<file path="config.mk">
export PLATFORM = ihp-sg13g2
export DESIGN_NAME = conv_layer_scheduler
export DESIGN_NICKNAME = d
export VERILOG_FILES = /design/src/rtl/conv_layer_scheduler.sv
export SDC_FILE = /design/constraint.sdc
export NUM_CORES = 1
export LEC_CHECK = 0
export ABC_AREA = 1
export BUFFER_PORTS_ARGS = -buffer_cell sg13g2_buf_2
export CAP_MARGIN = 30
export CORE_UTILIZATION = 40
export DETAILED_ROUTE_END_ITERATION = 7
export MAX_ROUTING_LAYER = Metal4
export PLACE_DENSITY_LB_ADDON = 0.2
export SLEW_MARGIN = 20
export SYNTH_ARGS = -nofsm -noshare
export SYNTH_HDL_FRONTEND = slang
export SYNTH_SLANG_ARGS = --single-unit
</file>
<file path="constraint.sdc">
create_clock -name clk -period 3.9 [get_ports clk]
set_input_delay 1.17 -clock clk [delete_from_list [all_inputs] [get_ports clk]]
set_output_delay 1.17 -clock clk [all_outputs]
set_load 0.01 [all_outputs]
</file>
<file path="src/rtl/conv_layer_scheduler.sv">
`default_nettype none
// ============================================================================
// Module   : conv_layer_scheduler
// Purpose  : Sequences one convolution layer through the multi-input-channel
//            convolution datapath. For each output-channel group it loads
//            conv_size^2 weight words, opens the window stream, counts
//            adder-tree results until the feature map is complete, then moves
//            on to the next group.
// Ports    :
//   clk, reset              - clock, asynchronous active-low reset
//   start_in                - one-cycle layer start pulse (honoured in IDLE)
//   max_cols_in/max_rows_in - feature-map geometry
//   conv_size_in            - kernel dimension (1..CONV_KERNEL_DIM)
//   num_groups_in           - number of output-channel groups (>= 1)
//   wt_data_in/wt_valid_in/wt_ready_out - upstream weight stream
//   weights_out/weights_valid_out       - registered weight word to datapath
//   win_enable_out          - permits the window generator to issue windows
//   conv_result_valid_in    - adder-tree result strobe from datapath
//   group_idx_out           - current output-channel group
//   busy_out/done_out/err_out - layer status
// Revision : 1.0 - initial release
// ============================================================================
module conv_layer_scheduler #(
  parameter int DATA_WIDTH      = 16,
  parameter int INPUT_DIM       = 4,
  parameter int DIM_WIDTH       = 10,
  parameter int CONV_KERNEL_DIM = 3,
  parameter int GRP_WIDTH       = 8
) (
  input  logic                            clk,
  input  logic                            reset,
  input  logic                            start_in,
  input  logic [DIM_WIDTH-1:0]            max_cols_in,
  input  logic [DIM_WIDTH-1:0]            max_rows_in,
  input  logic [DIM_WIDTH-1:0]            conv_size_in,
  input  logic [GRP_WIDTH-1:0]            num_groups_in,
  input  logic [INPUT_DIM*DATA_WIDTH-1:0] wt_data_in,
  input  logic                            wt_valid_in,
  output logic                            wt_ready_out,
  output logic [INPUT_DIM*DATA_WIDTH-1:0] weights_out,
  output logic                            weights_valid_out,
  output logic                            win_enable_out,
  input  logic                            conv_result_valid_in,
  output logic [GRP_WIDTH-1:0]            group_idx_out,
  output logic                            busy_out,
  output logic                            done_out,
  output logic                            err_out
);

  // Counters are wide enough for rows*cols without truncation.
  localparam int                   c_cnt_w = 2 * DIM_WIDTH;
  localparam logic [c_cnt_w-1:0]   c_cnt_one = c_cnt_w'(1);
  localparam logic [DIM_WIDTH-1:0] c_max_k   = DIM_WIDTH'(CONV_KERNEL_DIM);
  localparam logic [GRP_WIDTH-1:0] c_grp_one = GRP_WIDTH'(1);

  typedef enum logic [2:0] {
    S_IDLE    = 3'd0,
    S_LOAD_WT = 3'd1,
    S_STREAM  = 3'd2,
    S_NEXT    = 3'd3,
    S_DONE    = 3'd4
  } state_t;

  state_t                          r_state;
  state_t                          w_state_next;

  logic [c_cnt_w-1:0]              r_wt_total;
  logic [c_cnt_w-1:0]              r_px_total;
  logic [c_cnt_w-1:0]              r_wt_cnt;
  logic [c_cnt_w-1:0]              r_px_cnt;
  logic [GRP_WIDTH-1:0]            r_num_groups;
  logic [GRP_WIDTH-1:0]            r_group_idx;
  logic [INPUT_DIM*DATA_WIDTH-1:0] r_weights;
  logic                            r_weights_valid;
  logic                            r_err;

  logic                            w_cfg_ok;
  logic                            w_start;
  logic                            w_wt_hs;
  logic                            w_res_ok;
  logic                            w_res_bad;
  logic                            w_wt_last;
  logic                            w_px_last;
  logic                            w_grp_last;
  logic [c_cnt_w-1:0]              w_wt_total_calc;
  logic [c_cnt_w-1:0]              w_px_total_calc;

  logic                            w_wt_ready;
  logic                            w_win_enable;
  logic                            w_busy;
  logic                            w_done;

  // --------------------------------------------------------------------------
  // Configuration decode
  // --------------------------------------------------------------------------
  assign w_cfg_ok = (conv_size_in != '0) && (conv_size_in <= c_max_k) &&
                    (max_rows_in != '0) && (max_cols_in != '0) &&
                    (num_groups_in != '0);

  assign w_wt_total_calc = c_cnt_w'(conv_size_in) * c_cnt_w'(conv_size_in);
  assign w_px_total_calc = c_cnt_w'(max_rows_in) * c_cnt_w'(max_cols_in);

  assign w_start    = start_in && (r_state == S_IDLE);
  assign w_wt_hs    = wt_valid_in && (r_state == S_LOAD_WT);
  assign w_res_ok   = conv_result_valid_in && (r_state == S_STREAM);
  // A result strobe outside the streaming window is a datapath protocol fault.
  assign w_res_bad  = conv_result_valid_in && (r_state != S_STREAM);
  assign w_wt_last  = (r_wt_cnt == (r_wt_total - c_cnt_one));
  assign w_px_last  = (r_px_cnt == (r_px_total - c_cnt_one));
  assign w_grp_last = (r_group_idx == (r_num_groups - c_grp_one));

  // --------------------------------------------------------------------------
  // FSM: state register
  // --------------------------------------------------------------------------
  always_ff @(posedge clk or negedge reset) begin
    if (!reset) begin
      r_state <= S_IDLE;
    end else begin
      r_state <= w_state_next;
    end
  end

  // --------------------------------------------------------------------------
  // FSM: next state and state-decoded outputs
  // --------------------------------------------------------------------------
  always_comb begin
    w_state_next = r_state;
    w_wt_ready   = 1'b0;
    w_win_enable = 1'b0;
    w_busy       = 1'b1;
    w_done       = 1'b0;
    case (r_state)
      S_IDLE: begin
        w_busy = 1'b0;
        if (start_in) begin
          w_state_next = w_cfg_ok ? S_LOAD_WT : S_DONE;
        end
      end
      S_LOAD_WT: begin
        // Ready is decoded from state, so it falls in the same cycle the FSM
        // leaves LOAD_WT and no word beyond the last one is accepted.
        w_wt_ready = 1'b1;
        if (wt_valid_in && w_wt_last) begin
          w_state_next = S_STREAM;
        end
      end
      S_STREAM: begin
        w_win_enable = 1'b1;
        if (conv_result_valid_in && w_px_last) begin
          w_state_next = S_NEXT;
        end
      end
      S_NEXT: begin
        w_state_next = w_grp_last ? S_DONE : S_LOAD_WT;
      end
      S_DONE: begin
        w_done       = 1'b1;
        w_state_next = S_IDLE;
      end
      default: begin
        w_busy       = 1'b0;
        w_state_next = S_IDLE;
      end
    endcase
  end

  // --------------------------------------------------------------------------
  // Counters, configuration and registered weight path
  // --------------------------------------------------------------------------
  always_ff @(posedge clk or negedge reset) begin
    if (!reset) begin
      r_wt_total      <= '0;
      r_px_total      <= '0;
      r_wt_cnt        <= '0;
      r_px_cnt        <= '0;
      r_num_groups    <= '0;
      r_group_idx     <= '0;
      r_weights       <= '0;
      r_weights_valid <= 1'b0;
      r_err           <= 1'b0;
    end else begin
      r_weights_valid <= w_wt_hs;
      if (w_wt_hs) begin
        r_weights <= wt_data_in;
      end

      if (w_start) begin
        r_wt_total   <= w_wt_total_calc;
        r_px_total   <= w_px_total_calc;
        r_num_groups <= num_groups_in;
        r_wt_cnt     <= '0;
        r_px_cnt     <= '0;
        r_group_idx  <= '0;
        r_err        <= !w_cfg_ok;
      end

      if (w_wt_hs) begin
        r_wt_cnt <= r_wt_cnt + c_cnt_one;
      end

      if (w_res_ok) begin
        r_px_cnt <= r_px_cnt + c_cnt_one;
      end

      if (r_state == S_NEXT) begin
        r_wt_cnt <= '0;
        r_px_cnt <= '0;
        if (!w_grp_last) begin
          r_group_idx <= r_group_idx + c_grp_one;
        end
      end

      // Placed last so a protocol fault is never masked by a clearing start.
      if (w_res_bad) begin
        r_err <= 1'b1;
      end
    end
  end

  assign wt_ready_out      = w_wt_ready;
  assign win_enable_out    = w_win_enable;
  assign busy_out          = w_busy;
  assign done_out          = w_done;
  assign weights_out       = r_weights;
  assign weights_valid_out = r_weights_valid;
  assign group_idx_out     = r_group_idx;
  assign err_out           = r_err;

endmodule
`default_nettype wire

</file>
<file path="ihp-sg13g2_excerpts/config.mk">
# Excerpt of ihp-sg13g2/config.mk
# A value set with ?= is a default, which the design's own settings replace.
export DONT_USE_CELLS += \
sg13g2_lgcp_1 \
sg13g2_sighold \
sg13g2_slgcp_1 \
sg13g2_dfrbp_2
export IO_PLACER_V ?= Metal2
export IO_PLACER_H ?= Metal3
export MIN_ROUTING_LAYER    ?= Metal2
export MAX_ROUTING_LAYER    ?= Metal5
</file>
<file path="ihp-sg13g2_excerpts/tech.lef">
# Excerpt of ihp-sg13g2/lef/sg13g2_tech.lef
LAYER Metal1
  TYPE ROUTING ;
  DIRECTION HORIZONTAL ;
  PITCH 0.42 ;
  WIDTH 0.16 ;
END Metal1
LAYER Metal2
  TYPE ROUTING ;
  DIRECTION VERTICAL ;
  PITCH 0.48 ;
  WIDTH 0.20 ;
END Metal2
LAYER Metal3
  TYPE ROUTING ;
  DIRECTION HORIZONTAL ;
  PITCH 0.42 ;
  WIDTH 0.20 ;
END Metal3
LAYER Metal4
  TYPE ROUTING ;
  DIRECTION VERTICAL ;
  PITCH 0.48 ;
  WIDTH 0.20 ;
END Metal4
LAYER Metal5
  TYPE ROUTING ;
  DIRECTION HORIZONTAL ;
  PITCH 0.42 ;
  WIDTH 0.20 ;
END Metal5
# Excerpt of ihp-sg13g2/lef/sg13g2_stdcell.lef
SITE CoreSite
  CLASS CORE ;
  SIZE 0.48 BY 3.78 ;
END CoreSite
</file>
<file path="ihp-sg13g2_excerpts/setRC.tcl">
# Excerpt of ihp-sg13g2/setRC.tcl
# Resistance in kohm and capacitance in pF, per um of wire. Final timing uses extracted values instead.
set_layer_rc -layer Metal2 -resistance 2.53519E-03 -capacitance 1.69121E-04
set_layer_rc -layer Metal3 -resistance 1.54329E-03 -capacitance 1.82832E-04
set_layer_rc -layer Metal4 -resistance 6.31424E-04 -capacitance 1.66454E-04
set_layer_rc -layer Metal5 -resistance 6.84051E-04 -capacitance 8.57431E-05
set_wire_rc -signal -resistance 2.07259E-03 -capacitance 1.73072E-04
set_wire_rc -clock -resistance 2.48603E-03 -capacitance 1.44812E-04
</file>
<file path="ihp-sg13g2_excerpts/cells.lib">
/* Excerpt of the cell library that the flow read, with its values unchanged. It holds, for a
   selection of cell families, the type with the most total area after synthesis (run 1). Some cells
   of the worst setup path after layout (run 1) are included. Delay tables are given for some arcs
   of that path. Of an arc's conditions, only those that set its delay on the path are kept. The
   other tables are samples, cut to their first index points. Everything else is left out. */
/* ihp-sg13g2/lib/sg13g2_stdcell_typ_1p20V_25C.lib */
library (sg13g2_stdcell_typ_1p20V_25C) {
  delay_model : table_lookup;
  capacitive_load_unit (1,pf);
  leakage_power_unit : "1pW";
  time_unit : "1ns";
  voltage_unit : "1V";
  nom_temperature : 25;
  nom_voltage : 1.2;
  operating_conditions (sg13g2_stdcell_typ_1p20V_25C) {
    process : 1;
    temperature : 25;
    voltage : 1.2;
  }
  lu_table_template (TIMING_DELAY_7x7ds1) {
    variable_1 : input_net_transition;
    variable_2 : total_output_net_capacitance;
  }
  power_lut_template (passive_POWER_7x1ds1) {
    variable_1 : input_transition_time;
  }
  cell (sg13g2_dfrbpq_1) {
    area : 48.9888;
    cell_leakage_power : 510.516;
    pin (Q) {
      direction : "output";
      function : "IQ";
      max_capacitance : 0.3;
    }
    pin (CLK) {
      direction : "input";
      capacitance : 0.00276968;
      internal_power () {
        rise_power (passive_POWER_7x1ds1) {
          index_1 ("0.0186, 0.0966, 0.174");
          values ( \
            "0.0110468, 0.0106605, 0.0106869" \
          );
        }
      }
    }
    pin (D) {
      direction : "input";
      capacitance : 0.00141962;
    }
    pin (RESET_B) {
      direction : "input";
      capacitance : 0.00508666;
    }
    ff (IQ,IQN) {
      clear : "RESET_B'";
      clocked_on : "CLK";
      next_state : "D";
    }
  }
  cell (sg13g2_nand2_1) {
    area : 7.2576;
    cell_leakage_power : 81.2456;
    pin (Y) {
      direction : "output";
      function : "!(A*B)";
      max_capacitance : 0.3;
    }
    pin (A) {
      direction : "input";
      capacitance : 0.00288593;
    }
    pin (B) {
      direction : "input";
      capacitance : 0.00297812;
    }
  }
  cell (sg13g2_nand2_2) {
    area : 10.8864;
    pin (Y) {
      direction : "output";
      function : "!(A*B)";
      max_capacitance : 0.6;
      timing () {
        related_pin : "A";
        timing_sense : negative_unate;
        timing_type : combinational;
        cell_rise (TIMING_DELAY_7x7ds1) {
          index_1 ("0.0186, 0.0966, 0.174, 0.3294, 0.6408, 1.263, 2.5074");
          index_2 ("0.001, 0.0468, 0.078, 0.1296, 0.216, 0.36, 0.6");
          values ( \
            "0.0204448, 0.0866931, 0.130066, 0.201709, 0.321519, 0.521535, 0.854174", \
            "0.0389719, 0.129352, 0.17423, 0.246253, 0.366263, 0.566894, 0.898911", \
            "0.0479238, 0.162963, 0.213153, 0.287989, 0.408361, 0.608127, 0.94122", \
            "0.0586559, 0.215349, 0.278572, 0.365618, 0.493871, 0.696396, 1.0294", \
            "0.0700427, 0.290943, 0.376267, 0.490198, 0.644725, 0.866484, 1.20814", \
            "0.0791267, 0.387389, 0.510154, 0.665455, 0.870482, 1.14542, 1.53377", \
            "0.0791996, 0.503868, 0.678895, 0.90381, 1.19155, 1.56492, 2.05927" \
          );
        }
      }
    }
    pin (A) {
      direction : "input";
      capacitance : 0.00559162;
    }
    pin (B) {
      direction : "input";
      capacitance : 0.00571313;
    }
  }
  cell (sg13g2_or2_2) {
    area : 10.8864;
    pin (X) {
      direction : "output";
      function : "(A+B)";
      max_capacitance : 0.6;
      timing () {
        related_pin : "B";
        timing_sense : positive_unate;
        timing_type : combinational;
        cell_rise (TIMING_DELAY_7x7ds1) {
          index_1 ("0.0186, 0.0966, 0.174, 0.3294, 0.6408, 1.263, 2.5074");
          index_2 ("0.001, 0.0468, 0.078, 0.1296, 0.216, 0.36, 0.6");
          values ( \
            "0.0626715, 0.1338, 0.177295, 0.24904, 0.368722, 0.567835, 0.899412", \
            "0.102294, 0.174421, 0.217997, 0.289539, 0.409291, 0.608758, 0.940426", \
            "0.128469, 0.202712, 0.246251, 0.317728, 0.437265, 0.636586, 0.968487", \
            "0.166148, 0.244875, 0.288163, 0.35927, 0.478811, 0.677432, 1.00973", \
            "0.21982, 0.308226, 0.351085, 0.421953, 0.540317, 0.738432, 1.06952", \
            "0.290498, 0.394394, 0.438214, 0.50821, 0.628203, 0.825415, 1.15604", \
            "0.379081, 0.509252, 0.558452, 0.630701, 0.748118, 0.945898, 1.27516" \
          );
        }
      }
    }
    pin (A) {
      direction : "input";
      capacitance : 0.00245609;
    }
    pin (B) {
      direction : "input";
      capacitance : 0.00228363;
    }
  }
  cell (sg13g2_xnor2_1) {
    area : 14.5152;
    cell_leakage_power : 194.767;
    pin (Y) {
      direction : "output";
      function : "!(A^B)";
      max_capacitance : 0.3;
      timing () {
        related_pin : "B";
        timing_sense : positive_unate;
        timing_type : combinational;
        when : "A";
        cell_rise (TIMING_DELAY_7x7ds1) {
          index_1 ("0.0186, 0.0966, 0.174, 0.3294, 0.6408, 1.263, 2.5074");
          index_2 ("0.001, 0.0234, 0.039, 0.0648, 0.108, 0.18, 0.3");
          values ( \
            "0.0680719, 0.134896, 0.177704, 0.248856, 0.36832, 0.567506, 0.899342", \
            "0.100331, 0.168662, 0.211868, 0.283028, 0.402285, 0.601294, 0.933372", \
            "0.121679, 0.190904, 0.234317, 0.305513, 0.424818, 0.623668, 0.955764", \
            "0.151833, 0.223555, 0.266759, 0.337825, 0.457747, 0.656362, 0.988317", \
            "0.193827, 0.272249, 0.315637, 0.386263, 0.505466, 0.704191, 1.03646", \
            "0.248798, 0.339586, 0.384086, 0.45566, 0.573466, 0.77121, 1.1025", \
            "0.320612, 0.432492, 0.480335, 0.552726, 0.672576, 0.87284, 1.20327" \
          );
        }
      }
      timing () {
        related_pin : "B";
        timing_sense : non_unate;
        timing_type : combinational;
        cell_rise (TIMING_DELAY_7x7ds1) {
          index_1 ("0.0186, 0.0966, 0.174, 0.3294, 0.6408, 1.263, 2.5074");
          index_2 ("0.001, 0.0234, 0.039, 0.0648, 0.108, 0.18, 0.3");
          values ( \
            "0.04714, 0.18021, 0.270233, 0.418857, 0.667403, 1.08137, 1.77114", \
            "0.0754391, 0.216223, 0.306536, 0.455278, 0.70431, 1.11826, 1.80917", \
            "0.0931871, 0.250497, 0.341779, 0.490536, 0.739384, 1.15429, 1.84316", \
            "0.117208, 0.310498, 0.410206, 0.56315, 0.812356, 1.22616, 1.91621", \
            "0.149833, 0.402467, 0.524303, 0.697577, 0.959387, 1.37655, 2.06584", \
            "0.191337, 0.52849, 0.685582, 0.903255, 1.20989, 1.66133, 2.36013", \
            "0.243792, 0.692733, 0.905899, 1.19166, 1.58563, 2.13011, 2.91259" \
          );
        }
      }
    }
    pin (A) {
      direction : "input";
      capacitance : 0.00562179;
    }
    pin (B) {
      direction : "input";
      capacitance : 0.00508831;
    }
  }
}
</file>
# Cells and area after synthesis (run 1), for the excerpt's cell types
# synth_cell_usage
cell_type	n	total_area_um2
dfrbpq_1	164	8034.2
xnor2_1	210	3048.2
nand2_1	392	2845.0
nand2_2	59	642.3
or2_2	2	21.8
other types (34)	1308	12184.9
all cells	2135	26776.3

# Slew, load and delay along the final worst setup path (run 1)
# Extracted parasitics: loads include the wires, and delays are computed at the effective capacitance, not at the whole load.
# layout_launch
path_type	in2reg
input_arrival_ns	1.1700
# layout_path_arcs
cell_type	pins	edges	input_wire_delay_ns	input_transition_ns	output_load_pF	cell_delay_ns
buf_2	A -> X	rise -> rise	0.0000	0.0001	0.0482	0.1182
inv_1	A -> Y	rise -> fall	0.0016	0.1048	0.0197	0.1081
o21ai_1	A2 -> Y	fall -> rise	0.0001	0.0862	0.0185	0.2112
nand2_2	A -> Y	rise -> fall	0.0003	0.2124	0.0115	0.0999
xnor2_1	B -> Y	fall -> rise	0.0000	0.0739	0.0092	0.1182
xnor2_1	B -> Y	rise -> rise	0.0001	0.1081	0.0095	0.1327
xor2_1	B -> X	rise -> rise	0.0000	0.1188	0.0103	0.1666
xnor2_1	B -> Y	rise -> rise	0.0001	0.1140	0.0094	0.1334
xnor2_1	B -> Y	rise -> rise	0.0001	0.1143	0.0099	0.1371
xnor2_1	B -> Y	rise -> rise	0.0001	0.1185	0.0095	0.1359
xnor2_1	B -> Y	rise -> rise	0.0001	0.1162	0.0129	0.1567
xnor2_1	B -> Y	rise -> rise	0.0001	0.1406	0.0062	0.1284
or2_2	B -> X	rise -> rise	0.0000	0.0990	0.0110	0.1188
inv_1	A -> Y	rise -> fall	0.0001	0.0376	0.0109	0.0506
o21ai_1	A1 -> Y	fall -> rise	0.0001	0.0420	0.0117	0.1507
nand2_2	B -> Y	rise -> fall	0.0001	0.1460	0.0166	0.1081
nand2_2	A -> Y	fall -> rise	0.0003	0.0717	0.0073	0.0444
nand2_2	A -> Y	rise -> fall	0.0001	0.0345	0.0124	0.0581
nand2_2	A -> Y	fall -> rise	0.0001	0.0524	0.0075	0.0393
nand2_2	A -> Y	rise -> fall	0.0001	0.0311	0.0129	0.0581
nand3_1	A -> Y	fall -> rise	0.0000	0.0562	0.0103	0.0673
nand2_1	A -> Y	rise -> fall	0.0000	0.0718	0.0059	0.0688
nand2_2	A -> Y	fall -> rise	0.0000	0.0525	0.0040	0.0335
nand3_1	A -> Y	rise -> fall	0.0000	0.0386	0.0061	0.0824
nand2_2	A -> Y	fall -> rise	0.0000	0.0815	0.0017	0.0366
# layout_capture
arrival_ns	3.7368
t_required_ns	4.1516
setup_slack_ns	0.4148

==> results_dict.tcl, run 1 <==
set metrics [dict create \
    grt_pass1_vias 13900 \
    numPlacedInstances 2319 \
    power.density_mw_per_mm2 288 \
    critPathRequiredTime_ps 4150 \
    yosysTopAreaCellShare 0.300 \
    worst_pin_slew_ps 433 \
    power.leakage_nw 2440 \
    hpwl_um 41800 \
    seqPwrFrac 0.400 \
    min_to "r_wt_cnt[19]" \
    syn-num-nets 2242 \
    grt_max_degree 17 \
    critical_path_buf_inv_count 3 \
    drive_gt1_frac 0.152 \
    ant_nets 0 \
    synth_flop_cell "dfrbpq_1" \
    skew_ps 6.61 \
    ios 185 \
    cp_max_fo 8 \
    cp.arrival_ps 3740 \
    switching_power_mw 2.61 \
    power_mw 8.45 \
    critPathLaunchType "primary input" \
    root_buffer "buf_8" \
    core_area_sq_mm 0.0664 \
    first_iter_violations 504 \
    ctsResizeCount 0 \
    seq_area_frac_synth 0.300 \
    synthesis.area_sq_mm 0.0268 \
    grt_pass1_wl_um 79000 \
    hold_violations 0 \
    taps 0 \
    synth_warnings 1 \
    fin_cells 2372 \
    path_common_cell "nand2_2" \
    path_clk_slew_ps 30 \
    vias_per_cell 5.55 \
    port_buffers 184 \
    cts_buffers 49 \
    switching_share 0.308 \
    maxCapViolCount 0 \
    track_usage 0.103 \
    finalSetupViolCount 0 \
    peakVddDrop_v 0.00574 \
    rows 68 \
    fp.dieH_um 294 \
    final_nets 2477 \
    wl_per_cell_um 20.9 \
    via_count 13200 \
    tns_ps 0 \
    hold_buffers 0 \
    finalHoldWorstSlack_ps 300 \
    crit_type "primary input to flip-flop" \
    post-route-util 0.442 \
    hp-start "r_wt_cnt[19]" \
    yosysMostFrequentCell "nand2_1" \
    critical_path.slowest_cell "o21ai_1" \
    drc 0 \
    hold_depth 1 \
    globalplace.congestion 0.600 \
    place_area_sq_mm 0.0278 \
    layout_setup_ws_ps 415 \
    clkPwrFrac 0.210 \
    synth-seq-cells 164 \
    grt.overflow.total 0 \
    place_ws_ps 73.3 \
    period_share 0.894 \
    antenna_found_initial 0 \
    die_w_um 294 \
    p_comb_frac 0.389 \
    initial_utilization 0.403 \
    violations "max-fanout violations" \
    relSlewSlack 0.827 \
    htreeDepth 5 \
    outcome "complete, but fails checks" \
    clockBufferDepth 3 \
    r2r_end "r_state[1]" \
    critical-path-top-delay-family "XOR/XNOR gates" \
    grt_setup_unrepaired "false" \
    syn2layout_area_growth_pct 9.61 \
    drtPass1Iterations 4 \
    wl_um 49600 \
    cell_internal_pwr_mw 5.84 \
    drv_fanout 1 \
    yosys.area.top_type "dfrbpq_1" \
    rrSetupSlack_ps 950 \
    clock-sinks 164 \
    fmax_ghz 0.287 \
    synth_commonest_cells "392 x nand2_1, 289 x inv_1, 210 x xnor2_1" \
    crit_path_end_kind "flip-flop" \
    yosysUniqueCellTypes 39 \
    synthTopCellsByArea "dfrbpq_1 30%, xnor2_1 11%, nand2_1 11%" \
    syn_avg_cell_area_sq_um 12.5 \
    reg2reg_depth 35 \
    fin_crit_ps 3490 \
    cts_tree "built" \
    slew_viol_final 0 \
    hp-class "flip-flop to flip-flop" \
    reg2reg_from "r_wt_total[0]" \
    clk_latency_ps 370 \
    critPathMaxStageDelay_ps 210 \
    syn-instance-count 2135 \
    diodes 0 \
    die_area_sq_mm 0.0863 \
    design_area_sq_mm 0.0293 \
    postCtsSetupRepairBufs 0 \
]
cells by family after synthesis:
logic type / after synthesis / share of synthesized area
simple gates: 960 / 0.297
buf+inv: 398 / 0.112
xor+xnor: 282 / 0.153
compound gates: 266 / 0.0931
flops: 164 / 0.300
mux: 65 / 0.0440
power by group through the flow:
stage	Clock (mW)	Sequential, mW	Combinational, mW
2_1_floorplan	0	3.39	2.58
3_3_place_gp	0	3.38	3.27
3_5_place_dp	0	3.40	3.30
4_1_cts	1.80	3.39	3.32
5_1_grt	1.87	3.44	3.70
6_report	1.78	3.38	3.29
per-layer routing:
layer   track usage  wire (um)
Metal4     0.000447        955
Metal2        0.160      23100
Metal3        0.138      25500
Metal5            -          0
worst max-delay path by stage:
stage                     slack, ps              to             from  depth (start not counted)
after floorplan                 450  r_wt_total[18]  conv_size_in[2]                         27
after global routing             90  r_px_total[19]   max_rows_in[2]                         28
after detailed placement         70  r_wt_total[18]  conv_size_in[6]                         25
after CTS                       470  r_wt_total[18]  conv_size_in[6]                         25
after global placement           90  r_wt_total[18]  conv_size_in[6]                         25
final                           410  r_wt_total[18]  conv_size_in[6]                         25
worst register-to-register path: cells and delay by family (launching register included):
kind	cells	stage delay (ps)
XOR/XNOR	1	160
AO/OA/AOI/OAI	2	120
AND/OR/NAND/NOR	20	1800
flip-flops	1	220
buffers and inverters	12	560
cell usage in the layout, fill, tap and decap left out, drive strengths merged:
cell type,n
nor3,26
or4,2
nor2,217
xor2,72
nand2b,41
nand2,451
a21oi,142
inv,308
nor4,8
nand3b,3
a22oi,17
a221oi,2
or2,9
xnor2,210
mux2,65
and2,22
o21ai,99
nand3,132
nand4,10
buf,327
and3,2
a21o,6
nor2b,37
dfrbpq,164
state kept, by name (all words and copies together), names as in the netlist:
signal,count
err_out,1
r_wt_cnt,20
r_state,3
r_px_total,20
group_idx_out,8
r_px_cnt,20
r_num_groups,8
r_wt_total,19
weights_valid_out,1
weights_out,64
area by class of cell:
type                    instances  area [sq um]
fillers                      4218         37000
flip-flops and latches        164          8030
inverters                     304          1700
repair buffers                278          2360
multi-input cells            1573         15700
clock buffers                  49          1500
clock inverters                 4          21.8
Power figures use the tool's default switching activity.
==> run 2, diff against run 1 <==
CORE_UTILIZATION = 35   (was 40)
==> results_dict.tcl, run 2 (same netlist as run 1, synthesis figures left out) <==
set metrics [dict create \
    outcome "complete, but fails checks" \
    violations "max-fanout violations" \
    path_common_cell "nand2_1" \
    drive_gt1_frac 0.151 \
    via_count 13200 \
    grt_setup_unrepaired "false" \
    postCtsSetupRepairBufs 0 \
    clk_latency_ps 380 \
    place_area_sq_mm 0.0278 \
    tns_ps 0 \
    skew_ps 12.5 \
    fin_crit_ps 3500 \
    period_share 0.898 \
    first_iter_violations 623 \
    peakVddDrop_v 0.00622 \
    fp.dieH_um 312 \
    cts_buffers 49 \
    mostFrequentLayoutCell "nand2_1" \
    clockBufferDepth 3 \
    crit_path_end_kind "flip-flop" \
    power_mw 8.46 \
    critPathLaunchType "primary input" \
    slew_viol_final 0 \
    hpwl_um 42800 \
    power.density_mw_per_mm2 288 \
    cp_max_fo 7 \
    critical_path_buf_inv_count 2 \
    critical-path-top-delay-family "simple AND/OR/NAND/NOR gates" \
    htreeDepth 5 \
    wl_per_cell_um 21.5 \
    grt_pass1_wl_um 81200 \
    globalplace.congestion 0.694 \
    root_buffer "buf_8" \
    use_metal4 0.0000437 \
    metal2_usage 0.139 \
    hold_depth 2 \
    layout_common_cells "392 x nand2_1, 293 x inv_1, 210 x xnor2_1" \
    clock-sinks 164 \
    r2r_end "r_state[1]" \
    fmax_ghz 0.285 \
    post-route-util 0.391 \
    reg2reg_from "r_wt_total[0]" \
    numPlacedInstances 2319 \
    hold_violations 0 \
    grt_max_degree 17 \
    worst_pin_slew_ps 513 \
    antenna_found_initial 0 \
    reg2reg_depth 35 \
    rrSetupSlack_ps 1040 \
    hold_buffers 0 \
    ios 185 \
    maxCapViolCount 0 \
    nFillCells 4922 \
    rows 72 \
    critPathMaxStageDelay_ps 210 \
    port_buffers 184 \
    track_usage 0.0940 \
    largest_reg_flops 64 \
    die_w_um 312 \
    ant_nets 0 \
    core_area_sq_mm 0.0751 \
    vias_per_cell 5.58 \
    design_area_sq_mm 0.0293 \
    hp-start "r_px_cnt[12]" \
    critical_path.slowest_cell "nand2_1" \
    drc 0 \
    min_to "r_px_cnt[12]" \
    wl_um 50900 \
    cts_tree "built" \
    relSlewSlack 0.795 \
    grt_pass1_vias 13900 \
    cp.arrival_ps 3760 \
    fin_cells 2372 \
    taps 0 \
    initial_utilization 0.356 \
    finalSetupViolCount 0 \
    crit_type "primary input to flip-flop" \
    syn2layout_area_growth_pct 9.60 \
    drv_fanout 1 \
    ctsResizeCount 0 \
    grt.overflow.total 0 \
    diodes 0 \
    critPathRequiredTime_ps 4150 \
    drtPass1Iterations 5 \
    die_area_sq_mm 0.0971 \
    final_nets 2477 \
    gr-usage-metal3 0.133 \
    path_clk_slew_ps 30 \
    power.leakage_nw 2980 \
    top_usage_layer "Metal2" \
    hp-class "flip-flop to flip-flop" \
]
-- run 2: final cells by class --
class                           instances  area, sq um  share of cell area
Clock inverter                          4         21.8            0.000742
Timing Repair Buffer                  278         2350              0.0802
Sequential cell                       164         8030               0.274
Multi-Input combinational cell       1573        15700               0.536
Clock buffer                           49         1500              0.0513
Inverter                              304         1700              0.0581
-- run 2: power by group --
part           switching, mW  internal (mW)  total [mW]
clock                  0.561           1.22        1.78
sequential             0.261           3.12        3.38
combinational           1.79           1.51        3.30
-- run 2: stage by stage --
stage	hold slack, ps	worst slack [ps]
after floorplan	276	452
after global placement	291	15.1
after detailed placement	295	32.5
after CTS	304	422
after global routing	314	8.61
final	302	396
-- run 2: how the worst max path moves through the flow --
stage / start / to / slack (ps) / depth (start not counted)
2_1_floorplan: conv_size_in[2] / r_wt_total[18] / 450 / 27
3_5_place_dp: max_rows_in[0] / r_px_total[19] / 30 / 28
3_3_place_gp: max_rows_in[0] / r_px_total[18] / 20 / 32
6_report: max_rows_in[0] / r_px_total[18] / 400 / 32
4_1_cts: max_rows_in[0] / r_px_total[18] / 420 / 32
5_1_grt: max_rows_in[0] / r_px_total[18] / 9 / 32
-- run 2: routing by layer --
layer | vias to the layer above | share of wire | wire, um
Metal3 | 147 | 0.54 | 27400
Metal5 | - | 0 | 0
Metal1 | 7257 | - | -
Metal2 | 5837 | 0.45 | 22900
Metal4 | 0 | 0.013 | 653
-- run 2: worst register-to-register path, delay by kind of cell (launching register included) --
family | cells | stage delay [ps]
buffers and inverters | 12 | 580
and+or+nand+nor | 20 | 1680
xor gates and xnor gates | 1 | 160
DFF | 1 | 220
AOI/OAI and AO/OA | 2 | 120
